**src/rtl/i2c_csr_bridge_if.sv**
```systemverilog
// i2c_csr_bridge_if: pad-side I2C lines and the internal CSR bus of the bridge.
//   scl, sda_in : I2C clock/data as seen on the pads
//   sda_oe      : 1 = pull SDA low (open drain)
//   csr_a/csr_di/csr_we : CSR address, write data, one-clk write strobe
//   csr_do      : CSR read data, valid one clk after csr_a changes
// master = bridge side, slave = pads + CSR decoder side.
interface i2c_csr_bridge_if;
  localparam int unsigned AW = 5;
  localparam int unsigned DW = 8;

  logic          scl;
  logic          sda_in;
  logic          sda_oe;
  logic [AW-1:0] csr_a;
  logic [DW-1:0] csr_di;
  logic          csr_we;
  logic [DW-1:0] csr_do;

  modport master (
    input  scl, sda_in, csr_do,
    output sda_oe, csr_a, csr_di, csr_we
  );

  modport slave (
    output scl, sda_in, csr_do,
    input  sda_oe, csr_a, csr_di, csr_we
  );
endinterface

```
**src/rtl/i2c_csr_bridge.sv**
```systemverilog
// i2c_csr_bridge: I2C target that turns host transfers into CSR bus reads and
// writes through an auto-incrementing 5-bit register pointer.
//   clk, rst : system clock, asynchronous active-high reset
//   bus      : i2c_csr_bridge_if.master (scl, sda_in, sda_oe, csr_a, csr_di,
//              csr_we, csr_do)
// Optional SCL-low timeout: define I2C_CSR_TIMEOUT_EN (adds TIMEOUT_CYCLES).
module i2c_csr_bridge #(
  parameter logic [6:0]  I2C_ADDR   = 7'h4a,
  parameter int unsigned FILTER_LEN = 3
`ifdef I2C_CSR_TIMEOUT_EN
  ,
  parameter logic [15:0] TIMEOUT_CYCLES = 16'd50000
`endif
) (
  input logic              clk,
  input logic              rst,
  i2c_csr_bridge_if.master bus
);

  localparam int unsigned FCW = (FILTER_LEN > 1) ? $clog2(FILTER_LEN) : 1;
  localparam int unsigned BCW = 4;
  localparam int unsigned PW  = 5;
  localparam int unsigned DW  = 8;

  typedef enum logic [3:0] {
    IDLE, ADDR, ADDR_ACK, REG, REG_ACK, WDATA, WDATA_ACK, RDATA, RDATA_ACK, IGNORE
  } state_t;

  // Input path: bit 1 = SCL, bit 0 = SDA. Reset to the idle (high) bus level.
  logic [1:0]     sync1, sync2, filt, filt_d;
  logic [FCW-1:0] fcnt [2];

  always_ff @(posedge clk or posedge rst) begin
    if (rst) begin
      sync1   <= 2'b11;
      sync2   <= 2'b11;
      filt    <= 2'b11;
      filt_d  <= 2'b11;
      fcnt[0] <= '0;
      fcnt[1] <= '0;
    end else begin
      sync1  <= {bus.scl, bus.sda_in};
      sync2  <= sync1;
      filt_d <= filt;
      // Accept a new level only after FILTER_LEN consecutive differing samples
      for (int i = 0; i < 2; i++) begin
        if (sync2[i] == filt[i]) begin
          fcnt[i] <= '0;
        end else if (fcnt[i] == FCW'(FILTER_LEN - 1)) begin
          filt[i] <= sync2[i];
          fcnt[i] <= '0;
        end else begin
          fcnt[i] <= fcnt[i] + FCW'(1);
        end
      end
    end
  end

  logic scl_f, sda_f, scl_rise, scl_fall, start_det, stop_det;

  // Bus events on the filtered lines only
  always_comb begin
    scl_f     = filt[1];
    sda_f     = filt[0];
    scl_rise  = filt[1] & ~filt_d[1];
    scl_fall  = ~filt[1] & filt_d[1];
    start_det = filt[1] & filt_d[1] & filt_d[0] & ~filt[0];
    stop_det  = filt[1] & filt_d[1] & ~filt_d[0] & filt[0];
  end

  state_t          state, state_n;
  logic [DW-1:0]   sh, sh_n;
  logic [BCW-1:0]  bit_cnt, bit_cnt_n;
  logic [PW-1:0]   ptr, ptr_n;
  logic            sda_oe_r, sda_oe_n;
  logic [DW-1:0]   csr_di_r, csr_di_n;
  logic            csr_we_r, csr_we_n;
  logic            rw, rw_n;
  logic            host_ack, host_ack_n;
  logic            wr_pend, wr_pend_n;   // strobe the received byte next clk
  logic            inc_pend, inc_pend_n; // bump pointer the clk after the strobe
`ifdef I2C_CSR_TIMEOUT_EN
  logic [15:0]     to_cnt, to_cnt_n;
`endif

  // State register
  always_ff @(posedge clk or posedge rst) begin
    if (rst) begin
      state    <= IDLE;
      sh       <= '0;
      bit_cnt  <= '0;
      ptr      <= '0;
      sda_oe_r <= 1'b0;
      csr_di_r <= '0;
      csr_we_r <= 1'b0;
      rw       <= 1'b0;
      host_ack <= 1'b0;
      wr_pend  <= 1'b0;
      inc_pend <= 1'b0;
`ifdef I2C_CSR_TIMEOUT_EN
      to_cnt   <= '0;
`endif
    end else begin
      state    <= state_n;
      sh       <= sh_n;
      bit_cnt  <= bit_cnt_n;
      ptr      <= ptr_n;
      sda_oe_r <= sda_oe_n;
      csr_di_r <= csr_di_n;
      csr_we_r <= csr_we_n;
      rw       <= rw_n;
      host_ack <= host_ack_n;
      wr_pend  <= wr_pend_n;
      inc_pend <= inc_pend_n;
`ifdef I2C_CSR_TIMEOUT_EN
      to_cnt   <= to_cnt_n;
`endif
    end
  end

  // Next-state and datapath logic
  always_comb begin
    state_n    = state;
    sh_n       = sh;
    bit_cnt_n  = bit_cnt;
    ptr_n      = ptr;
    sda_oe_n   = sda_oe_r;
    csr_di_n   = csr_di_r;
    csr_we_n   = 1'b0;
    rw_n       = rw;
    host_ack_n = host_ack;
    wr_pend_n  = 1'b0;
    inc_pend_n = 1'b0;
`ifdef I2C_CSR_TIMEOUT_EN
    to_cnt_n   = '0;
`endif

    // Write strobe pipeline runs independently of later bus events
    if (wr_pend) begin
      csr_di_n   = sh;
      csr_we_n   = 1'b1;
      inc_pend_n = 1'b1;
    end
    if (inc_pend) begin
      ptr_n = ptr + PW'(1);
    end

    if (start_det) begin
      state_n   = ADDR;
      bit_cnt_n = '0;
      sda_oe_n  = 1'b0;
    end else if (stop_det) begin
      state_n   = IDLE;
      bit_cnt_n = '0;
      sda_oe_n  = 1'b0;
    end else begin
      unique case (state)
        ADDR, REG, WDATA: begin
          if (scl_rise && bit_cnt != BCW'(8)) begin
            sh_n      = {sh[6:0], sda_f};
            bit_cnt_n = bit_cnt + BCW'(1);
            if (bit_cnt == BCW'(7)) begin
              if (state == REG)   ptr_n     = {sh[3:0], sda_f};
              if (state == WDATA) wr_pend_n = 1'b1;
            end
          end else if (scl_fall && bit_cnt == BCW'(8)) begin
            bit_cnt_n = '0;
            if (state == ADDR) begin
              if (sh[7:1] == I2C_ADDR) begin
                state_n  = ADDR_ACK;
                sda_oe_n = 1'b1;
                rw_n     = sh[0];
              end else begin
                state_n = IGNORE;
              end
            end else begin
              state_n  = (state == REG) ? REG_ACK : WDATA_ACK;
              sda_oe_n = 1'b1;
            end
          end
        end
        ADDR_ACK: begin
          if (scl_fall) begin
            if (rw) begin
              state_n  = RDATA;
              sh_n     = bus.csr_do;
              sda_oe_n = ~bus.csr_do[7];
            end else begin
              state_n  = REG;
              sda_oe_n = 1'b0;
            end
          end
        end
        REG_ACK, WDATA_ACK: begin
          if (scl_fall) begin
            state_n  = WDATA;
            sda_oe_n = 1'b0;
          end
        end
        RDATA: begin
          if (scl_rise && bit_cnt != BCW'(8)) begin
            bit_cnt_n = bit_cnt + BCW'(1);
          end else if (scl_fall) begin
            if (bit_cnt == BCW'(8)) begin
              // Release SDA so the host can drive its ACK/NACK
              state_n   = RDATA_ACK;
              sda_oe_n  = 1'b0;
              bit_cnt_n = '0;
            end else begin
              sh_n     = {sh[6:0], 1'b0};
              sda_oe_n = ~sh[6];
            end
          end
        end
        RDATA_ACK: begin
          if (scl_rise) begin
            host_ack_n = ~sda_f;
            if (!sda_f) ptr_n = ptr + PW'(1);
          end else if (scl_fall) begin
            if (host_ack) begin
              state_n  = RDATA;
              sh_n     = bus.csr_do;
              sda_oe_n = ~bus.csr_do[7];
            end else begin
              state_n  = IGNORE;
              sda_oe_n = 1'b0;
            end
          end
        end
        IDLE, IGNORE: begin
          sda_oe_n = 1'b0;
        end
        default: begin
          state_n  = IDLE;
          sda_oe_n = 1'b0;
        end
      endcase
    end

`ifdef I2C_CSR_TIMEOUT_EN
    // Abort a transfer whose SCL has been held low too long
    if (state != IDLE && state != IGNORE && !scl_f) begin
      to_cnt_n = to_cnt + 16'd1;
    end
    if (to_cnt_n == TIMEOUT_CYCLES) begin
      state_n   = IDLE;
      sda_oe_n  = 1'b0;
      bit_cnt_n = '0;
      wr_pend_n = 1'b0;
      to_cnt_n  = '0;
    end
`endif
  end

  assign bus.sda_oe = sda_oe_r;
  assign bus.csr_a  = ptr;
  assign bus.csr_di = csr_di_r;
  assign bus.csr_we = csr_we_r;

endmodule

```
**src/flat_wrapper.sv**
```systemverilog
// flat-port wrapper written by rule: the top's interface ports become plain ports
module i2c_csr_bridge_flat 
#(
  parameter logic [6:0]  I2C_ADDR   = 7'h4a,
  parameter int unsigned FILTER_LEN = 3

)
  (clk, rst, bus_scl, bus_sda_in, bus_csr_do, bus_sda_oe, bus_csr_a, bus_csr_di, bus_csr_we);
  i2c_csr_bridge_if bus_i ();
  input logic clk;
  input logic rst;
  input wire logic [$bits(bus_i.scl)-1:0] bus_scl;
  input wire logic [$bits(bus_i.sda_in)-1:0] bus_sda_in;
  input wire logic [$bits(bus_i.csr_do)-1:0] bus_csr_do;
  output wire logic [$bits(bus_i.sda_oe)-1:0] bus_sda_oe;
  output wire logic [$bits(bus_i.csr_a)-1:0] bus_csr_a;
  output wire logic [$bits(bus_i.csr_di)-1:0] bus_csr_di;
  output wire logic [$bits(bus_i.csr_we)-1:0] bus_csr_we;
  assign bus_i.scl = bus_scl;
  assign bus_i.sda_in = bus_sda_in;
  assign bus_i.csr_do = bus_csr_do;
  assign bus_sda_oe = bus_i.sda_oe;
  assign bus_csr_a = bus_i.csr_a;
  assign bus_csr_di = bus_i.csr_di;
  assign bus_csr_we = bus_i.csr_we;
  i2c_csr_bridge #(.I2C_ADDR(I2C_ADDR), .FILTER_LEN(FILTER_LEN)) u_core (.clk(clk), .rst(rst), .bus(bus_i));
endmodule
```
**config.mk**
```make
export PLATFORM = ihp-sg13g2
export DESIGN_NAME = i2c_csr_bridge_flat
export DESIGN_NICKNAME = d
export VERILOG_FILES = /design/src/rtl/i2c_csr_bridge_if.sv /design/src/rtl/i2c_csr_bridge.sv /design/src/flat_wrapper.sv
export SDC_FILE = /design/constraint.sdc
export NUM_CORES = 1
export LEC_CHECK = 0
export ABC_CLOCK_PERIOD_IN_PS = 1510
export BUFFER_PORTS_ARGS = -buffer_cell sg13g2_buf_2
export CORE_AREA = 24 24 113 138
export DETAILED_ROUTE_END_ITERATION = 8
export DIE_AREA = 0 0 137 162
export PLACE_DENSITY = 0.61
export SYNTH_ARGS = -nofsm -noshare
export SYNTH_HDL_FRONTEND = slang
export SYNTH_SLANG_ARGS = --single-unit
```
**constraint.sdc**
```tcl
create_clock -name clk -period 1.51 [get_ports clk]
set_input_delay 0.302 -clock clk [delete_from_list [all_inputs] [get_ports clk]]
set_output_delay 0.302 -clock clk [all_outputs]
set_load 0.01 [all_outputs]
```
==> flow_summary.ini, run 1 <==
[synthesis]
ys_seq_area_frac = 0.5241
synth.area.top_cells = dfrbpq_1, mux2_1, o21ai_1, a21oi_1, nand2b_1
yosys.area.top_type = dfrbpq_1
synthesis.nets = 244
netlist_area_um2 = 4300
yosys.area_share.simple = 0.1890
synth_top_area_frac = 0.5241
synth_xor_area_frac = 0.02025
synth_area_per_cell_um2 = 18.54
synth_comb_area_leader = simple AND/OR/NAND/NOR gates
synthCells = 232
synth.most_common_cell = dfrbpq_1
muxShareOfSynthArea = 0.1350
synth_common_cells = dfrbpq_1, mux2_1, o21ai_1
ys_ff_latch = 46
synth_compound_area_frac = 0.08730
yosysWarnings = 1
yosysUniqueCellTypes = 33
synth_ff_type = dfrbpq_1

[job]
cap_viol_max_count = 0

[final_layout]
fillers = 571
n_antenna_cell = 0
nNetsFinal = 291
multi_input_area_um2 = 1856
syn_to_final_growth_pct = 9.620
seqCellArea_um2 = 2253
drive_gt1_frac = 0.1685

[floorplanning]
die_y_um = 162
initial_core_util = 0.4418
taps = 0
pin_count = 27
coreArea_um2 = 9734
die_w_um = 137
row_count = 29
die-area_um2 = 22190

[status]
outcome = completed

[clocking]
clock-sinks = 46
cts-buffers-inserted = 9
cts_root_buf = buf_4
clk_latency_ps = 230
cts.repair.resized = 0
clockBufferDepth = 2
postCtsHoldBufs = 0
htree_levels = 3
cts_setup_buffers = 0
clk_pin_slew_worst_paths_ps = 50
cts_tree = done

[timing]
relSlewSlack = 0.8663
fin_ws_ps = 177.0
tightest_slew_ps = 335.1
fin_setup_tns_ps = 0
drv_fanout = 0
rsz0062_at_grt = no
slew_viol_final = 0
clock_skew_ps = 6.923
fmax_mhz = 750.2
setup_viol = 0
finalHoldViolations = 0
finalCritPeriodShare = 0.8828
period_needed_ps = 1333

[global_routing]
grt_max_degree = 9
grt_util_all_layers = 0.04593
antenna_found_initial = 0
grt_pass1_vias = 1740
grt_overflow = 0
grt_pass1_wl_mm = 11.32

[drt]
drt_iter0_markers = 143
wl_per_cell_um = 25.80
drc = 0
routed_wl_mm = 7.198
ant_nets = 0
firstDrtPassIters = 4
vias = 1758
via_per_inst = 6.301

[pwr]
p_per_area_nw_per_um2 = 854.2
max-vdd-ir-drop_mv = 5.325
power.leakage_nw = 335.3

[critical_path]
critPathKind = reg -> reg
cp.arrival_ps = 1450
crit_path_start_kind = register
path_max_fanout = 6
cp.required_ps = 1630
cp-end-kind = register
rrSetupSlack_ps = 180

[placed_design]
dpl_worst_slack_ps = 208.3
dp_hpwl_mm = 5.580
port_buffers = 26
gp_congestion = 0.4876

[hold_path]
hp-class = in -> reg
-- sequential cells by signal (all words and copies together), names as in the netlist --
name               count
u_core.bit_cnt         4
u_core.bus.csr_a       5
u_core.bus.csr_di      8
u_core.bus.csr_we      1
u_core.bus.sda_oe      1
u_core.fcnt            4
u_core.filt            2
u_core.filt_d          2
u_core.host_ack        1
u_core.rw              1
u_core.sh              8
u_core.state           4
u_core.sync1           2
u_core.sync2           2
u_core.wr_pend         1
-- metal layers --
metal   GRT usage  routed length, um  vias up
Metal2     0.1204               3886      785
Metal5          0                  0        -
Metal1          -                  -      936
Metal4          0                219        0
Metal3    0.06956               3092       37
-- placed cells by master (no fill, tap or decap) --
cell / count
a21o_1: 2
a21oi_1: 15
a21oi_2: 1
a22oi_1: 5
and2_1: 6
and3_1: 2
and4_1: 2
buf_1: 13
buf_2: 30
buf_4: 10
dfrbpq_1: 46
inv_1: 17
mux2_1: 32
nand2_1: 9
nand2b_1: 15
nand3_1: 8
nand3b_1: 2
nand4_1: 4
nor2_1: 11
nor2_2: 1
nor2b_1: 7
nor2b_2: 3
nor3_1: 7
nor3_2: 1
nor4_1: 3
o21ai_1: 16
or2_1: 2
or2_2: 1
or3_1: 1
or4_1: 1
xnor2_1: 3
xor2_1: 3
-- per-stage QoR --
stage | hold slack [ps] | instances | utilization | power (mW) | area (um2)
finish | 170.9 | 279 | 0.4843 | 4.027 | 4714
global route | 139.3 | 279 | 0.4843 | 4.249 | 4714
CTS | 162.7 | 279 | 0.4843 | 4.040 | 4714
detailed placement | 189.9 | 268 | 0.4697 | 3.549 | 4572
global placement | 188.6 | 268 | 0.4697 | 3.542 | 4572
floorplan | 183.6 | 232 | - | 3.310 | 4300
-- logic make-up after synthesis --
family	count (synthesis)
DFF	46
muxes	32
AOI/OAI and AO/OA	39
and+or+nand+nor	86
buffers and inverters	23
xor gates and xnor gates	6
-- final cells by class --
class / instances / area share
Timing Repair Buffer: 44 / 0.08083
Inverter: 15 / 0.01732
Clock buffer: 9 / 0.02771
Multi-Input combinational cell: 163 / 0.3938
Sequential cell: 46 / 0.4781
Clock inverter: 2 / 0.002309
-- power breakdown --
group	switching [mW]	total, mW	internal [mW]
logic	0.585	1.23	0.647
clock network	0.266	0.490	0.223
registers	0.215	2.30	2.09
-- path summary, 6_finish.rpt --
check / start / endpoint / depth (start not counted)
max in group asynchronous: rst / u_core.bus.csr_di[5]$_DFFE_PP0P_ / 4
worst min register to register: u_core.sync1[1]$_DFF_PP1_ / u_core.sync2[1]$_DFF_PP1_ / 0
min in group asynchronous: rst / u_core.filt_d[0]$_DFF_PP1_ / 2
worst max register to register: u_core.bit_cnt[0]$_DFFE_PP0P_ / u_core.state[2]$_DFFE_PP0P_ / 5
worst min-delay path: bus_scl / u_core.sync1[1]$_DFF_PP1_ / 2
worst max-delay path: u_core.bit_cnt[0]$_DFFE_PP0P_ / u_core.state[2]$_DFFE_PP0P_ / 5
-- critical path, cell delays in order, from the launching register on --
cell      delay, ps
dfrbpq_1        220
or2_1           150
nor2_1          200
a22oi_1         120
o21ai_1         300
mux2_1          240
Power figures use the tool's default switching activity.
==> inputs of run 2 (changes only) <==
==> constraint.sdc (replaced) <==
create_clock -name clk -period 1.51 [get_ports clk]
set_input_delay 0.0755 -clock clk [delete_from_list [all_inputs] [get_ports clk]]
set_output_delay 0.0755 -clock clk [all_outputs]
set_load 0.01 [all_outputs]
==> run 2 against run 1 <==
Critical path depth up 2. Highest routed layer unchanged. Largest power group unchanged. Die area unchanged. Total power about the same. Register-to-register slack about the same. Maximum frequency down 0.21%. Utilization up 0.24 points. First-iteration DRC count down 23%. Hold slack worse by 33 ps. Via count up 0.11%. Final area up 0.50%. Worst setup slack worse by 2.8 ps. Sequential power about the same.
==> flow_summary.ini, run 2 (synthesis gave the netlist of run 1 again) <==
[drt]
drt_iter0_markers = 110
via_per_inst = 6.263
drc = 0
routed_wl_mm = 7.269
vias = 1760
ant_nets = 0
firstDrtPassIters = 4
wl_per_cell_um = 25.87

[floorplanning]
coreArea_um2 = 9734
die-area_um2 = 22190
pin_count = 27
die_w_um = 137
die_y_um = 162
taps = 0
row_count = 29
initial_core_util = 0.4418

[timing]
drv_fanout = 0
finalCritPeriodShare = 0.8847
rsz0062_at_grt = no
tightest_slew_ps = 358.1
clock_skew_ps = 8.397
fmax_mhz = 748.6
setup_viol = 0
slew_viol_final = 0
relSlewSlack = 0.8572
period_needed_ps = 1336
finalHoldViolations = 0
fin_setup_tns_ps = 0

[final_layout]
fillers = 579
drive_gt1_frac = 0.1601
final_cell_mix = dfrbpq_1, mux2_1, buf_2, inv_1, o21ai_1
nNetsFinal = 293
syn_to_final_growth_pct = 10.17
seqCellArea_um2 = 2253
layout_commonest_cell = dfrbpq_1
multi_input_area_um2 = 1856
finalNonFillerCells = 281
fin_util = 0.4867
n_antenna_cell = 0

[critical_path]
path_max_fanout = 8
rrSetupSlack_ps = 170
cp.arrival_ps = 1450
cp.required_ps = 1620
crit_path_start_kind = register
critPathKind = reg -> reg
cp-end-kind = register

[clocking]
clock-sinks = 46
cts.repair.resized = 0
cts_setup_buffers = 0
cts-buffers-inserted = 9
clk_latency_ps = 230
clk_pin_slew_worst_paths_ps = 50
clockBufferDepth = 2
cts_root_buf = buf_4
cts_tree = done
postCtsHoldBufs = 2
htree_levels = 3

[placed_design]
dp_hpwl_mm = 5.733
placed_cells = 268
gp_congestion = 0.4854
port_buffers = 26

[global_routing]
grt_overflow = 0
grt_max_degree = 9
antenna_found_initial = 0
grt_pass1_vias = 1791
grt_pass1_wl_mm = 11.63
grt_util_all_layers = 0.04673

[pwr]
max-vdd-ir-drop_mv = 5.375
power_mw = 4.026
p_per_area_nw_per_um2 = 849.8
power.leakage_nw = 333.0

[status]
outcome = completed

[job]
cap_viol_max_count = 0

[hold_path]
hp-class = in -> reg
==> run 2: layout make-up <==
class	instances	share of cell area
clock buffer	9	0.02758
clock inverter	2	0.002298
inverter	15	0.01723
multi-input combinational	163	0.3918
sequential	46	0.4757
timing repair buffer	46	0.08541
==> run 2: routing by layer <==
layer   wire length (um)  track usage  vias to the layer above
Metal4               407    0.0008220                        0
Metal5                 0            0                        -
Metal2              3866       0.1239                      756
Metal3              2994      0.06909                       64
Metal1                 -            -                      940
==> run 2: critical path: stages, from the launching register on <==
cell	delay [ps]
dfrbpq_1	260
nor2b_2	190
nor2b_1	140
a21o_1	90
a22oi_1	60
nand4_1	60
buf_1	210
mux2_1	220
==> run 2: final timing paths <==
kind	startpoint	endpoint	cells after the start
max in group asynchronous	rst	u_core.bus.csr_a[2]$_DFF_PP0_	4
worst max-delay path	u_core.state[1]$_DFFE_PP0P_	u_core.sh[3]$_DFFE_PP0P_	7
worst max register to register	u_core.state[1]$_DFFE_PP0P_	u_core.sh[3]$_DFFE_PP0P_	7
worst min-delay path	bus_csr_do[6]	u_core.sh[6]$_DFFE_PP0P_	3
worst min register to register	u_core.sync1[1]$_DFF_PP1_	u_core.sync2[1]$_DFF_PP1_	0
min in group asynchronous	rst	u_core.bus.sda_oe$_DFFE_PP0P_	2
==> run 2: where the power goes <==
| group | switching (mW) | internal (mW) |
|---|---|---|
| registers | 0.217 | 2.09 |
| clock network | 0.267 | 0.223 |
| logic | 0.580 | 0.649 |
| total | 1.06 | 2.96 |
==> run 2: metrics by stage <==
stage / hold slack [ps] / setup slack (ps) / area [um2]
after global placement: 185.1 / 198.8 / 4563
after floorplan: 126.3 / 365.1 / 4300
final: 137.6 / 174.1 / 4737
after CTS: 124.8 / 173.7 / 4737
after detailed placement: 186.5 / 192.5 / 4563
after global routing: 120.9 / 74.04 / 4737
==> inputs of run 3 (changes only) <==
--- a/config.mk
+++ b/config.mk
@@ -11,6 +11,7 @@
 export DETAILED_ROUTE_END_ITERATION = 8
 export DIE_AREA = 0 0 137 162
 export PLACE_DENSITY = 0.61
+export SETUP_SLACK_MARGIN = 0.2
 export SYNTH_ARGS = -nofsm -noshare
 export SYNTH_HDL_FRONTEND = slang
 export SYNTH_SLANG_ARGS = --single-unit
==> run 3 against run 2 <==
Total power increased by 1.5%. Sequential share of layout area is 1.4 points lower. Register-to-register slack better by 90 ps. Critical path type unchanged. Utilization rose by 1.6 points. Routed wire length rose by 3.1%. Largest cell class unchanged. Sequential cell count stayed put. First-iteration DRC count down 15%. Cell count increased by 6.4%.
==> flow_summary.ini, run 3 (synthesis gave the netlist of run 1 again) <==
[floorplanning]
die_w_um = 137
die-area_um2 = 22190
pin_count = 27
coreArea_um2 = 9734
taps = 0
row_count = 29
initial_core_util = 0.4418
die_y_um = 162

[clocking]
clk_latency_ps = 230
cts_tree = done
clock-sinks = 46
clockBufferDepth = 2
cts_root_buf = buf_4
cts-buffers-inserted = 9
htree_levels = 3
clk_pin_slew_worst_paths_ps = 50

[drt]
drc = 0
wl_per_cell_um = 25.06
via_per_inst = 6.151
vias = 1839
routed_wl_mm = 7.493
drt_iter0_markers = 93
ant_nets = 0
firstDrtPassIters = 4

[global_routing]
grt_pass1_wl_mm = 11.63
antenna_found_initial = 0
grt_pass1_vias = 1791
grt_max_degree = 9
grt_overflow = 0
grt_util_all_layers = 0.04673

[timing]
rsz0062_at_grt = no
finalHoldViolations = 0
fmax_mhz = 802.1
drv_fanout = 0
finalCritPeriodShare = 0.8256
fin_ws_ps = 263.3
fin_setup_tns_ps = 0
setup_viol = 0
worst_hold_slack_ps = 137.4
slew_viol_final = 0
clock_skew_ps = 8.464
period_needed_ps = 1247
tightest_slew_ps = 227.5
relSlewSlack = 0.9093

[pwr]
swShare = 0.2639
p_seq_frac = 0.565
combPwrFrac = 0.316
clockPowerShare = 0.119
p_per_area_nw_per_um2 = 835.2
intPower_mw = 3.008
power_switching_mw = 1.079
power.leakage_nw = 324.6
max-vdd-ir-drop_mv = 6.889
power_mw = 4.087

[placed_design]
gp_congestion = 0.4854
port_buffers = 26
dpl_worst_slack_ps = 192.5
dp_hpwl_mm = 5.733
placed_area_um2 = 4563

[final_layout]
nNetsFinal = 311
drive_gt1_frac = 0.1706
final_cell_mix = dfrbpq_1, mux2_1, buf_2, buf_1, inv_1
fillers = 572
post-route-cell-area_um2 = 4893
n_antenna_cell = 0
layout_commonest_cell = dfrbpq_1
syn_to_final_growth_pct = 13.80

[critical_path]
rrSetupSlack_ps = 260
worstReg2RegEnd = u_core.bus.csr_a[1]$_DFF_PP0_
worst_path_largest_cell_delay_ps = 220
cp.required_ps = 1620
path_cells = buf_8, nor3_2, and4_1, or2_2, buf_1, buf_1, a21oi_1, a21oi_1, nand2b_1
cpLargestDelayFamily = simple AND/OR/NAND/NOR gates
cp-end-kind = register
cp.arrival_ps = 1360
rr_worst_depth = 9
crit_path_start_kind = register
crit_slowest_cell = dfrbpq_2
regToRegStartpoint = u_core.state[2]$_DFFE_PP0P_
critPathBufInv = 3
path_max_fanout = 7
critPathKind = reg -> reg

[hold_path]
hp-class = in -> reg
min_from = bus_csr_do[6]
whs_path_depth = 3
holdPathEnd = u_core.sh[6]$_DFFE_PP0P_

[status]
outcome = completed

[job]
cap_viol_max_count = 0
[run 3: changes by cell type in the layout (fill, tap and decap cells not counted), sizes merged]
cell,before,now
buf,53,71
[run 3: timing repair]
action / CTS / global route
pin swaps: 0 / 5
hold buffers: 2 / 0
hold endpoints to repair: 2 / 0
setup buffers: 0 / 18
gates resized for setup: 1 / 6
setup endpoints to repair: 9 / 15
[run 3: how the worst max path moves through the flow]
stage	endpoint	slack, ps	cells past startpoint	from
after floorplan	u_core.bus.csr_a[3]$_DFF_PP0_	370	7	u_core.state[0]$_DFFE_PP0P_
after global placement	u_core.bus.csr_a[3]$_DFF_PP0_	200	7	u_core.state[1]$_DFFE_PP0P_
after detailed placement	u_core.sh[3]$_DFFE_PP0P_	190	7	u_core.state[1]$_DFFE_PP0P_
after CTS	u_core.state[2]$_DFFE_PP0P_	210	5	u_core.bit_cnt[0]$_DFFE_PP0P_
after global routing	u_core.bus.csr_a[3]$_DFF_PP0_	190	7	u_core.state[1]$_DFFE_PP0P_
final	u_core.bus.csr_a[1]$_DFF_PP0_	260	9	u_core.state[2]$_DFFE_PP0P_
[run 3: power by group through the flow]
| stage | Sequential, mW | Clock (mW) | Combinational, mW |
|---|---|---|---|
| floorplan | 2.26 | 0 | 1.05 |
| global placement | 2.33 | 0 | 1.21 |
| detailed placement | 2.34 | 0 | 1.22 |
| CTS | 2.31 | 0.512 | 1.23 |
| global route | 2.35 | 0.559 | 1.42 |
| finish | 2.31 | 0.488 | 1.29 |
[run 3: worst min-delay path, stage by stage]
cell    delay [ps]
buf_2           50
mux2_1          90
mux2_1          90
[run 3: layer usage]
metal	routed length [um]	vias up	GRT usage
Metal4	514	4	0.0008220
Metal3	3024	78	0.06909
Metal2	3936	782	0.1239
Metal5	17	-	0
Metal1	-	975	-
[run 3: stage by stage]
stage / instances / utilization
finish: 299 / 0.5027
global route: 299 / 0.5027
CTS: 281 / 0.4869
floorplan: 232 / -
global placement: 268 / 0.4688
detailed placement: 268 / 0.4688
[run 3: cell type report]
type / count / area, um2 / area share
sequential: 46 / 2257 / 0.4613
multi-input combinational: 163 / 1856 / 0.3793
timing repair buffer: 64 / 557.0 / 0.1138
clock buffer: 9 / 130.6 / 0.02670
inverter: 15 / 81.65 / 0.01669
clock inverter: 2 / 10.89 / 0.002225
